File: src/rtl/fm_stereo_blend.sv
// FM stereo matrix with pilot-qualified mono/stereo blending.
// A hysteresis FSM ramps the L-R gain between mono (0) and stereo (2^BLEND_LOG2).
module fm_stereo_blend #(
    parameter int unsigned DATA_WIDTH    = 16,
    parameter int unsigned PILOT_WIDTH   = 32,
    parameter int unsigned BLEND_LOG2    = 6,
    parameter int unsigned LOCK_THRESH   = 1000,
    parameter int unsigned UNLOCK_THRESH = 500,
    parameter int unsigned LOCK_COUNT    = 4,
    parameter int unsigned UNLOCK_COUNT  = 4
) (
    input  logic                   clk,
    input  logic                   reset_n,
    input  logic                   in_valid,
    input  logic [DATA_WIDTH-1:0]  in_lpr,
    input  logic [DATA_WIDTH-1:0]  in_lmr,
    input  logic                   pilot_valid,
    input  logic [PILOT_WIDTH-1:0] in_pilot,
    input  logic                   force_mono,
    output logic                   out_valid,
    output logic [DATA_WIDTH-1:0]  out_left,
    output logic [DATA_WIDTH-1:0]  out_right,
    output logic                   stereo,
    output logic [1:0]             state
);

    localparam int unsigned G_W    = BLEND_LOG2 + 1;
    localparam int unsigned PROD_W = DATA_WIDTH + BLEND_LOG2 + 1;
    localparam int unsigned SUM_W  = DATA_WIDTH + 1;
    localparam int unsigned LC_W   = $clog2(LOCK_COUNT + 1);
    localparam int unsigned UC_W   = $clog2(UNLOCK_COUNT + 1);

    localparam logic [G_W-1:0]         G_MAX    = G_W'(1 << BLEND_LOG2);
    localparam logic [PILOT_WIDTH-1:0] LOCK_T   = PILOT_WIDTH'(LOCK_THRESH);
    localparam logic [PILOT_WIDTH-1:0] UNLOCK_T = PILOT_WIDTH'(UNLOCK_THRESH);
    localparam logic [LC_W-1:0]        LOCK_N   = LC_W'(LOCK_COUNT);
    localparam logic [UC_W-1:0]        UNLOCK_N = UC_W'(UNLOCK_COUNT);

    localparam logic [1:0] ST_MONO    = 2'd0;
    localparam logic [1:0] ST_ACQUIRE = 2'd1;
    localparam logic [1:0] ST_STEREO  = 2'd2;
    localparam logic [1:0] ST_RELEASE = 2'd3;

    logic [G_W-1:0]         g;
    logic [G_W-1:0]         g_next;
    logic [G_W-1:0]         g_inc;
    logic [G_W-1:0]         g_dec;
    logic [1:0]             state_next;
    logic [LC_W-1:0]        lock_cnt;
    logic [LC_W-1:0]        lock_cnt_next;
    logic [LC_W-1:0]        lock_inc;
    logic [UC_W-1:0]        unlock_cnt;
    logic [UC_W-1:0]        unlock_cnt_next;
    logic [UC_W-1:0]        unlock_inc;
    logic                   lock_hit;
    logic                   unlock_hit;
    logic [PILOT_WIDTH-1:0] pilot_neg;
    logic [PILOT_WIDTH-1:0] pilot_mag;

    // Pilot magnitude; the most-negative code folds onto the largest positive value.
    always_comb begin
        pilot_neg = PILOT_WIDTH'(0) - in_pilot;
        if (!in_pilot[PILOT_WIDTH-1])
            pilot_mag = in_pilot;
        else if (pilot_neg[PILOT_WIDTH-1])
            pilot_mag = {1'b0, {(PILOT_WIDTH-1){1'b1}}};
        else
            pilot_mag = pilot_neg;
    end

    // Lock/unlock qualification counters, gain ramp and state selection.
    always_comb begin
        lock_cnt_next   = lock_cnt;
        unlock_cnt_next = unlock_cnt;
        lock_hit        = 1'b0;
        unlock_hit      = 1'b0;
        g_next          = g;
        state_next      = state;
        lock_inc   = (lock_cnt == LOCK_N) ? lock_cnt : lock_cnt + LC_W'(1);
        unlock_inc = (unlock_cnt == UNLOCK_N) ? unlock_cnt : unlock_cnt + UC_W'(1);
        g_inc      = (g == G_MAX) ? g : g + G_W'(1);
        g_dec      = (g == '0) ? g : g - G_W'(1);

        if (force_mono) begin
            lock_cnt_next = '0;
        end else if (pilot_valid) begin
            if (pilot_mag >= LOCK_T) begin
                lock_cnt_next = lock_inc;
                lock_hit      = (lock_inc == LOCK_N);
            end else begin
                lock_cnt_next = '0;
            end
        end

        if (pilot_valid) begin
            if (pilot_mag < UNLOCK_T) begin
                unlock_cnt_next = unlock_inc;
                unlock_hit      = (unlock_inc == UNLOCK_N);
            end else begin
                unlock_cnt_next = '0;
            end
        end

        case (state)
            ST_MONO:    g_next = '0;
            ST_ACQUIRE: if (in_valid) g_next = g_inc;
            ST_STEREO:  g_next = G_MAX;
            default:    if (in_valid) g_next = g_dec;
        endcase

        case (state)
            ST_MONO: begin
                if (lock_hit) state_next = ST_ACQUIRE;
            end
            ST_ACQUIRE: begin
                if (force_mono || unlock_hit)
                    state_next = ST_RELEASE;
                else if (in_valid && (g_next == G_MAX))
                    state_next = ST_STEREO;
            end
            ST_STEREO: begin
                if (force_mono || unlock_hit) state_next = ST_RELEASE;
            end
            default: begin
                // lock_hit is already suppressed by force_mono and exclusive with unlock_hit
                if (lock_hit)
                    state_next = ST_ACQUIRE;
                else if (in_valid && (g_next == '0))
                    state_next = ST_MONO;
            end
        endcase
    end

    always_ff @(posedge clk or negedge reset_n) begin
        if (!reset_n) begin
            state      <= ST_MONO;
            g          <= '0;
            lock_cnt   <= '0;
            unlock_cnt <= '0;
            stereo     <= 1'b0;
        end else begin
            state      <= state_next;
            g          <= g_next;
            lock_cnt   <= lock_cnt_next;
            unlock_cnt <= unlock_cnt_next;
            stereo     <= (state_next == ST_STEREO);
        end
    end

    logic signed [PROD_W-1:0]  prod;
    logic [DATA_WIDTH-1:0]     lmr_s;
    logic                      s1_valid;
    logic [DATA_WIDTH-1:0]     s1_lpr;
    logic [DATA_WIDTH-1:0]     s1_lmr;
    logic signed [SUM_W-1:0]   sum_l;
    logic signed [SUM_W-1:0]   sum_r;

    function automatic logic [DATA_WIDTH-1:0] sat(input logic [SUM_W-1:0] v);
        if (v[SUM_W-1] != v[SUM_W-2])
            return v[SUM_W-1] ? {1'b1, {(DATA_WIDTH-1){1'b0}}} : {1'b0, {(DATA_WIDTH-1){1'b1}}};
        return v[DATA_WIDTH-1:0];
    endfunction

    // Scaled L-R uses the gain before this sample's ramp step.
    always_comb begin
        prod  = PROD_W'($signed(in_lmr)) * PROD_W'($signed({1'b0, g}));
        lmr_s = DATA_WIDTH'(prod >>> BLEND_LOG2);
        sum_l = SUM_W'($signed(s1_lpr)) + SUM_W'($signed(s1_lmr));
        sum_r = SUM_W'($signed(s1_lpr)) - SUM_W'($signed(s1_lmr));
    end

    always_ff @(posedge clk or negedge reset_n) begin
        if (!reset_n) begin
            s1_valid  <= 1'b0;
            s1_lpr    <= '0;
            s1_lmr    <= '0;
            out_valid <= 1'b0;
            out_left  <= '0;
            out_right <= '0;
        end else begin
            s1_valid  <= in_valid;
            out_valid <= s1_valid;
            if (in_valid) begin
                s1_lpr <= in_lpr;
                s1_lmr <= lmr_s;
            end
            if (s1_valid) begin
                out_left  <= sat(sum_l);
                out_right <= sat(sum_r);
            end
        end
    end

endmodule
File: config.mk
export PLATFORM = ihp-sg13g2
export DESIGN_NAME = fm_stereo_blend
export DESIGN_NICKNAME = d
export VERILOG_FILES = /design/src/rtl/fm_stereo_blend.sv
export SDC_FILE = /design/constraint.sdc
export NUM_CORES = 1
export LEC_CHECK = 0
export BUFFER_PORTS_ARGS = -buffer_cell sg13g2_buf_2
export CORE_MARGIN = 25
export CORE_UTILIZATION = 44
export DETAILED_ROUTE_END_ITERATION = 10
export GPL_TIMING_DRIVEN = 0
export PLACE_DENSITY = 0.71
export SYNTH_ARGS = -nofsm -noshare
export SYNTH_HDL_FRONTEND = slang
export SYNTH_SLANG_ARGS = --single-unit
File: constraint.sdc
create_clock -name clk -period 9 [get_ports clk]
set_input_delay 1.35 -clock clk [delete_from_list [all_inputs] [get_ports clk]]
set_output_delay 1.35 -clock clk [all_outputs]
set_load 0.005 [all_outputs]
==> results.sh, run 1 <==
export IMPL_outcome="finished, violations left"
export IMPL_violations="max-fanout violations"
export IMPL_place_congestion=0.5555
export IMPL_synth_top_cell_area_share=0.2170
export IMPL_post_dp_hpwl_um=33650
export IMPL_finalWorstSetupSlack_ns=4.495
export IMPL_worstSetupStartpointType="primary input"
export IMPL_clk_pin_slew_ns=0.03
export IMPL_synth_cell_area_um2=18510
export IMPL_tap_cells=0
export IMPL_synth_top_area_cell="dfrbpq_1"
export IMPL_synth_area_mux_share=0.02059
export IMPL_grt_pass1_vias=10230
export IMPL_cts_resized=0
export IMPL_num_antenna_cells=0
export IMPL_syn_to_final_growth_pct=11.66
export IMPL_drive_gt1_frac=0.09499
export IMPL_max_slew_margin=0.8490
export IMPL_period_needed_ns=4.505
export IMPL_ys_types=34
export IMPL_syn_avg_cell_area_um2=11.83
export IMPL_core_area_um2=40970
export IMPL_period_share=0.5006
export IMPL_arrival_ns=4.70
export IMPL_synth_fp_nets=1634
export IMPL_io_pins=105
export IMPL_antenna_found_initial=0
export IMPL_cts_tree="done"
export IMPL_skew_ns=0.01752
export IMPL_cts_buffers=17
export IMPL_cts_setup_buffers=0
export IMPL_layout_cells_non_filler=1758
export IMPL_r2r_slack_ns=5.12
export IMPL_ys_warn_count=1
export IMPL_tns_ns=0
export IMPL_hold_buffers=0
export IMPL_dp_slack_ns=4.194
export IMPL_drv_fanout=1
export IMPL_num_vias=10840
export IMPL_rows=53
export IMPL_placed_cells=1727
export IMPL_required_ns=9.20
export IMPL_cts_path_max_buffers=2
export IMPL_grt_max_degree=17
export IMPL_multi_input_area_um2=12520
export IMPL_max_freq_ghz=0.2220
export IMPL_fillers=2500
export IMPL_end_kind="register"
export IMPL_synth_comb_area_leader="simple AND/OR/NAND/NOR gates"
export IMPL_wl_um=41140
export IMPL_setup_viol=0
export IMPL_drv_cap=0
export IMPL_die_w_um=255.1
export IMPL_die_y_um=255.1
export IMPL_routed_via_density=6.166
export IMPL_drcViolationCount=0
export IMPL_clock_sinks=82
export IMPL_routedWlPerCell_um=23.40
export IMPL_htreeDepth=4
export IMPL_synth_area_top_cells="dfrbpq_1 22%, xnor2_1 12%, nand2_1 9.0%"
export IMPL_crit_type="in2reg"
export IMPL_finalHoldViolCount=0
export IMPL_synth_compound_area_frac=0.1987
export IMPL_rsz0062_at_grt="false"
export IMPL_portBuffers=87
export IMPL_clock_latency_ns=0.31
export IMPL_hp_class="reg2reg"
export IMPL_cts_root_buffer="buf_8"
export IMPL_synth_xor_area_frac=0.1702
export IMPL_dr_pass1_iters=5
export IMPL_hold_slack_ns=0.2480
export IMPL_synth_seq_cells=82
export IMPL_start_util=0.4519
export IMPL_drtAntennaViolNets=0
export IMPL_synth_cells=1565
export IMPL_grt_overflow=0
export IMPL_synth_simple_gate_area_frac=0.2867
export IMPL_register_area_um2=4017
export IMPL_fin_nets=1815
export IMPL_synth_seq_area_share=0.2170
export IMPL_grt_first_pass_wirelength_um=63940
export IMPL_cp_max_fo=8
export IMPL_tightest_slew_ns=0.3786
export IMPL_finalMaxSlewViolations=0
export IMPL_dieArea_um2=65080
export IMPL_grt_util_all_layers=0.08216
export IMPL_dr_first_iter_drc_count=763
[worst paths after layout]
check | startpoint | to | cells after the start
max | in_lmr[2] | s1_lmr[14] | 24
min | s1_valid | out_valid | 0
max reg2reg | g[4] | s1_lmr[14] | 25
min reg2reg | s1_valid | out_valid | 0
max in group asynchronous | reset_n | out_left[3] | 5
min in group asynchronous | reset_n | s1_valid | 2
[cells by family (layout without fill, tap and decap cells)]
kind of cell	count (synthesis)	in the layout
compound gates	369	369
xor+xnor	217	217
buf+inv	239	432
flops	82	82
mux	21	21
simple gates	637	637
[worst max-delay path, cell delays in order]
cell	delay [ns]
buf_2	0.06
buf_4	0.10
buf_1	0.18
buf_1	0.14
buf_1	0.18
o21ai_1	0.10
a22oi_1	0.14
xnor2_1	0.15
o21ai_1	0.25
xor2_1	0.18
xnor2_1	0.13
a221oi_1	0.27
o21ai_1	0.15
and2_1	0.11
buf_4	0.09
a221oi_1	0.18
o21ai_1	0.09
buf_4	0.09
buf_1	0.14
a221oi_1	0.18
a221oi_1	0.07
o21ai_1	0.13
xnor2_1	0.12
mux2_1	0.11
[placed cells by master, fill, tap and decap left out, types with 4 or more instances in the layout]
cell,n
a21o_1,26
a21oi_1,99
a221oi_1,16
a22oi_1,74
and2_1,49
and3_1,6
buf_1,180
buf_16,19
buf_2,118
buf_4,12
buf_8,9
dfrbpq_1,82
inv_1,94
mux2_1,21
nand2_1,229
nand2b_1,52
nand3_1,34
nand3b_1,4
nand4_1,19
nor2_1,123
nor2b_1,28
nor3_1,35
nor4_1,14
o21ai_1,151
or2_1,26
or3_1,6
xnor2_1,155
xor2_1,62
[flip-flops by register name, indices dropped and copies added (netlist names), 2 cells and up]
name        flops
g               7
lock_cnt        3
out_left       16
out_right      16
s1_lmr         16
s1_lpr         16
state           2
unlock_cnt      3
[layer usage]
| metal | up-vias | wire length [um] | track usage |
|---|---|---|---|
| Metal1 | 5610 | - | - |
| Metal5 | - | 30 | 0 |
| Metal2 | 4828 | 20630 | 0.2065 |
| Metal3 | 393 | 18030 | 0.1293 |
| Metal4 | 9 | 2451 | 0.0007974 |
[metrics by stage]
stage | instance area, um2 | util
floorplan | 18510 | -
detailed placement | 19840 | 0.4844
global placement | 19300 | 0.4711
finish | 20670 | 0.5046
CTS | 20670 | 0.5046
global route | 20670 | 0.5046
[final cells by class]
class / count / share of cell area
plain buffers: 159 / 0.07461
clock buffers: 17 / 0.03625
clock inverters: 14 / 0.003687
inverters: 80 / 0.02107
multi-input cells: 1244 / 0.6055
flip-flops and latches: 82 / 0.1943
repair buffers: 162 / 0.06452
[Yosys cell counts, drive strengths merged]
| cell | number |
|---|---|
| mux2 | 21 |
| a221oi | 16 |
| nand2b | 53 |
| and3 | 6 |
| buf | 159 |
| or3 | 6 |
| and4 | 3 |
| nor3 | 35 |
| nor2 | 125 |
| inv | 80 |
| o21ai | 151 |
| dfrbpq | 82 |
| and2 | 49 |
| a21o | 26 |
| a21oi | 102 |
| nor4 | 14 |
| nand4 | 19 |
| or4 | 3 |
| nand3 | 34 |
| nor2b | 28 |
| nand2 | 232 |
| a22oi | 74 |
| xnor2 | 155 |
| or2 | 26 |
| nand3b | 4 |
| xor2 | 62 |
Power of run 1 is left out: the tool's default activity adds up to more than one toggle a clock period on the data nets, which glitch-free logic cannot reach.
==> run 2: changes to the inputs <==
--- a/config.mk
+++ b/config.mk
@@ -10,7 +10,7 @@
 export CORE_UTILIZATION = 44
 export DETAILED_ROUTE_END_ITERATION = 10
 export GPL_TIMING_DRIVEN = 0
-export PLACE_DENSITY = 0.71
+export PLACE_DENSITY = 0.73
 export SYNTH_ARGS = -nofsm -noshare
 export SYNTH_HDL_FRONTEND = slang
 export SYNTH_SLANG_ARGS = --single-unit
==> constraint.sdc (replaced) <==
create_clock -name clk -period 3.9 [get_ports clk]
set_input_delay 0.585 -clock clk [delete_from_list [all_inputs] [get_ports clk]]
set_output_delay 0.585 -clock clk [all_outputs]
set_load 0.005 [all_outputs]
==> results.sh, run 2 (synthesized netlist as in run 1, its figures left out) <==
export IMPL_outcome="finished, violations left"
export IMPL_violations="max-fanout violations"
export IMPL_grt_first_pass_wirelength_um=64040
export IMPL_drive_gt1_frac=0.1054
export IMPL_final_cell_mix="227 x nand2_1, 189 x buf_1, 155 x xnor2_1, 151 x o21ai_1, 134 x buf_2"
export IMPL_grt_max_degree=17
export IMPL_r2r_slack_ns=0.26
export IMPL_hp_class="reg2reg"
export IMPL_cp_max_fo=8
export IMPL_die_y_um=255.1
export IMPL_clk_pin_slew_ns=0.03
export IMPL_rows=53
export IMPL_portBuffers=87
export IMPL_tightest_slew_ns=0.4038
export IMPL_dr_pass1_iters=5
export IMPL_routed_via_density=6.166
export IMPL_finalMaxSlewViolations=0
export IMPL_drcViolationCount=0
export IMPL_syn_to_final_growth_pct=12.99
export IMPL_core_area_um2=40970
export IMPL_min_delay_worst_endpoint="out_valid"
export IMPL_setup_viol=0
export IMPL_final_common_cell="nand2_1"
export IMPL_num_vias=10990
export IMPL_drv_fanout=1
export IMPL_cts_tree="done"
export IMPL_fin_nets=1840
export IMPL_dr_first_iter_drc_count=677
export IMPL_period_needed_ns=3.635
export IMPL_io_pins=105
export IMPL_dieArea_um2=65080
export IMPL_hold_depth=0
export IMPL_required_ns=4.09
export IMPL_clock_sinks=82
export IMPL_crit_top_cell="buf_2"
export IMPL_max_freq_ghz=0.2751
export IMPL_max_stage_delay_ns=0.21
export IMPL_hp_start="s1_valid"
export IMPL_finalHoldViolCount=0
export IMPL_cts_path_max_buffers=2
export IMPL_cts_buffers=17
export IMPL_drtAntennaViolNets=0
export IMPL_worstSetupStartpointType="register"
export IMPL_routedWlPerCell_um=23.21
export IMPL_skew_ns=0.01735
export IMPL_hold_buffers=0
export IMPL_r2r_end="s1_lmr[14]"
export IMPL_wl_um=41380
export IMPL_drv_cap=0
export IMPL_grt_pass1_vias=10270
export IMPL_slowest_stage="and4_1"
export IMPL_antenna_found_initial=0
export IMPL_clock_latency_ns=0.30
export IMPL_die_w_um=255.1
export IMPL_tap_cells=0
export IMPL_startpoint="g[5]"
export IMPL_worstPathCellList="buf_2 > buf_4 > buf_1 > buf_2 > buf_2 > buf_2 > buf_1 > a21o_1 > xnor2_1 > xor2_1 > xnor2_1 > xor2_1 > and4_1 > nor2b_1 > a221oi_1 > o21ai_1 > buf_4 > buf_1 > a221oi_1 > nor4_1 > o21ai_1 > xnor2_1 > mux2_1"
export IMPL_end_kind="register"
export IMPL_start_util=0.4519
export IMPL_post_dp_hpwl_um=33810
export IMPL_crit_type="reg2reg"
export IMPL_hold_slack_ns=0.2360
export IMPL_grt_overflow=0
export IMPL_r2r_start="g[5]"
export IMPL_r2r_cells=23
export IMPL_place_congestion=0.5628
export IMPL_num_antenna_cells=0
export IMPL_period_share=0.9321
export IMPL_max_slew_margin=0.8389
export IMPL_arrival_ns=3.82
export IMPL_htreeDepth=4
export IMPL_cts_root_buffer="buf_8"
export IMPL_grt_util_all_layers=0.08178
run 2: area by class of cell:
| class | count | area [um2] |
|---|---|---|
| fill | 2519 | 20050 |
| inverter | 80 | 435.5 |
| timing repair buffer | 187 | 1542 |
| multi-input combinational | 1244 | 12550 |
| clock inverter | 14 | 76.20 |
| sequential | 82 | 4017 |
| clock buffer | 17 | 749.3 |
| buffer | 159 | 1544 |
run 2: worst max-delay path: cells and delay by family (launching register included):
kind | cells | cell delay, ns
XOR/XNOR | 5 | 0.74
flip-flops | 1 | 0.17
buffers and inverters | 9 | 1.35
AO/OA/AOI/OAI | 5 | 0.62
multiplexers | 1 | 0.12
AND/OR/NAND/NOR | 3 | 0.52
run 2: how the worst max path moves through the flow:
stage,to,slack (ns),cells after the start
6_report,s1_lmr[14],0.26,23
5_1_grt,s1_lmr[14],-0.03,24
4_1_cts,s1_lmr[14],0.01,26
3_5_place_dp,s1_lmr[14],-0.18,24
3_3_place_gp,s1_lmr[14],0.22,23
2_1_floorplan,s1_lmr[14],0.69,22
run 2: metal layers:
layer   vias up  GRT usage  wire, um
Metal3      406     0.1264     17800
Metal1     5662          -         -
Metal2     4918     0.2041     20710
Metal5        -          0        77
Metal4        8   0.005250      2785
run 2: repair_timing:
action,4_1_cts,5_1_grt
resized for setup,0,17
endpoints found under the hold margin,0,0
setup buffers,0,24
endpoints found under the setup margin,0,2
run 2: stage by stage:
stage / util / area (um2) / instances / TNS (ns) / setup WS (ns)
after floorplan: - / 18510 / 1565 / 0 / 0.6902
after global placement: 0.4711 / 19300 / 1652 / 0 / 0.2194
after detailed placement: 0.4846 / 19850 / 1728 / -0.3237 / -0.1780
after CTS: 0.5047 / 20680 / 1759 / 0 / 0.01159
after global routing: 0.5105 / 20910 / 1783 / -0.03230 / -0.03230
final: 0.5105 / 20910 / 1783 / 0 / 0.2647
Power of run 2 is left out for the same reason.
==> run 3: changes to the inputs <==
--- a/config.mk
+++ b/config.mk
@@ -10,7 +10,6 @@
 export CORE_UTILIZATION = 44
 export DETAILED_ROUTE_END_ITERATION = 10
 export GPL_TIMING_DRIVEN = 0
-export PLACE_DENSITY = 0.73
 export SYNTH_ARGS = -nofsm -noshare
 export SYNTH_HDL_FRONTEND = slang
 export SYNTH_SLANG_ARGS = --single-unit
==> results.sh, run 3 (synthesized netlist as in run 1, its figures left out) <==
export IMPL_final_common_cell="nand2_1"
export IMPL_dr_pass1_iters=5
export IMPL_fillers=2543
export IMPL_antenna_found_initial=0
export IMPL_start_util=0.4519
export IMPL_hold_buffers=0
export IMPL_clock_latency_ns=0.31
export IMPL_cts_root_buffer="buf_8"
export IMPL_slowest_stage="a221oi_1"
export IMPL_routedWlPerCell_um=23.41
export IMPL_finalHoldViolCount=0
export IMPL_cp_max_fo=8
export IMPL_critPathBufInv=9
export IMPL_cts_tree="done"
export IMPL_rows=53
export IMPL_clk_pin_slew_ns=0.03
export IMPL_core_area_um2=40970
export IMPL_wl_metal4_um=2461
export IMPL_r2r_cells=23
export IMPL_grt_first_pass_wirelength_um=64510
export IMPL_fin_nets=1825
export IMPL_cts_buffers=17
export IMPL_violations="max-fanout violations"
export IMPL_max_stage_delay_ns=0.28
export IMPL_wl_metal2_um=20800
export IMPL_setup_viol=0
export IMPL_period_share=0.9407
export IMPL_hold_slack_ns=0.2318
export IMPL_num_vias=10860
export IMPL_syn_to_final_growth_pct=12.27
export IMPL_grt_overflow=0
export IMPL_hold_depth=0
export IMPL_hp_class="reg2reg"
export IMPL_grt_util_all_layers=0.08301
export IMPL_end_kind="register"
export IMPL_routed_via_density=6.140
export IMPL_die_w_um=255.1
export IMPL_tap_cells=0
export IMPL_place_congestion=0.5633
export IMPL_required_ns=4.09
export IMPL_io_pins=105
export IMPL_portBuffers=87
export IMPL_register_area_um2=4017
export IMPL_placed_cells=1727
export IMPL_drive_gt1_frac=0.1024
export IMPL_finalMaxSlewViolations=0
export IMPL_cp_depth=25
export IMPL_grt_pass1_vias=10330
export IMPL_crit_type="in2reg"
export IMPL_crit_top_cell="o21ai_1"
export IMPL_arrival_ns=3.86
export IMPL_die_y_um=255.1
export IMPL_outcome="finished, violations left"
export IMPL_grt_max_degree=17
export IMPL_dr_first_iter_drc_count=586
export IMPL_drtAntennaViolNets=0
export IMPL_metal3_length_um=18100
export IMPL_max_slew_margin=0.8462
export IMPL_clock_sinks=82
export IMPL_cp_top_family="compound AO/OA/AOI/OAI gates"
export IMPL_num_antenna_cells=0
export IMPL_max_freq_ghz=0.2726
export IMPL_final_cell_mix="228 x nand2_1, 179 x buf_1, 155 x xnor2_1, 151 x o21ai_1, 129 x buf_2"
export IMPL_rsz0062_at_grt="false"
export IMPL_wl_um=41400
export IMPL_dieArea_um2=65080
export IMPL_worstSetupStartpointType="primary input"
export IMPL_skew_ns=0.02273
export IMPL_drcViolationCount=0
export IMPL_tightest_slew_ns=0.3857
export IMPL_period_needed_ns=3.669
export IMPL_post_dp_hpwl_um=34290
export IMPL_drv_fanout=1
export IMPL_multi_input_area_um2=12540
export IMPL_drv_cap=0
export IMPL_htreeDepth=4
export IMPL_cts_path_max_buffers=2
export IMPL_layout_cells_non_filler=1768
[run 3: routing by layer]
metal   GRT usage  part of all wire
Metal5          0           0.00092
Metal2     0.2059              0.50
Metal4   0.003256             0.059
Metal3     0.1309              0.44
[run 3: cell type report]
type | instances | area share
buffer | 159 | 0.07421
multi-input combinational | 1244 | 0.6032
timing repair buffer | 172 | 0.06862
clock inverter | 14 | 0.003667
clock buffer | 17 | 0.03606
inverter | 80 | 0.02095
sequential | 82 | 0.1933
[run 3: through the flow]
step	setup slack (ns)	TNS (ns)	instance area [um2]	utilization
2_1_floorplan	0.6902	0	18510	-
4_1_cts	0.02411	0	20670	0.5046
5_1_grt	0.01850	0	20780	0.5073
3_5_place_dp	-0.1502	-0.1952	19840	0.4844
6_report	0.2312	0	20780	0.5073
3_3_place_gp	0.2259	0	19300	0.4711
[run 3: final timing paths]
| check | startpoint | to | slack, ns |
|---|---|---|---|
| worst max-delay path | in_lmr[2] | s1_lmr[14] | 0.23 |
| max in group asynchronous | reset_n | out_right[2] | 2.46 |
| worst max register to register | g[5] | s1_lmr[14] | 0.32 |
| min in group asynchronous | reset_n | state[1] | 0.75 |
| worst min-delay path | s1_valid | out_valid | 0.23 |
| worst min register to register | s1_valid | out_valid | 0.23 |
[run 3: timing repair]
item,CTS,global route
setup endpoints to repair,0,2
endpoints found under the hold margin,0,0
setup buffers,0,10
gates resized for setup,0,13
Power of run 3 is left out for the same reason.
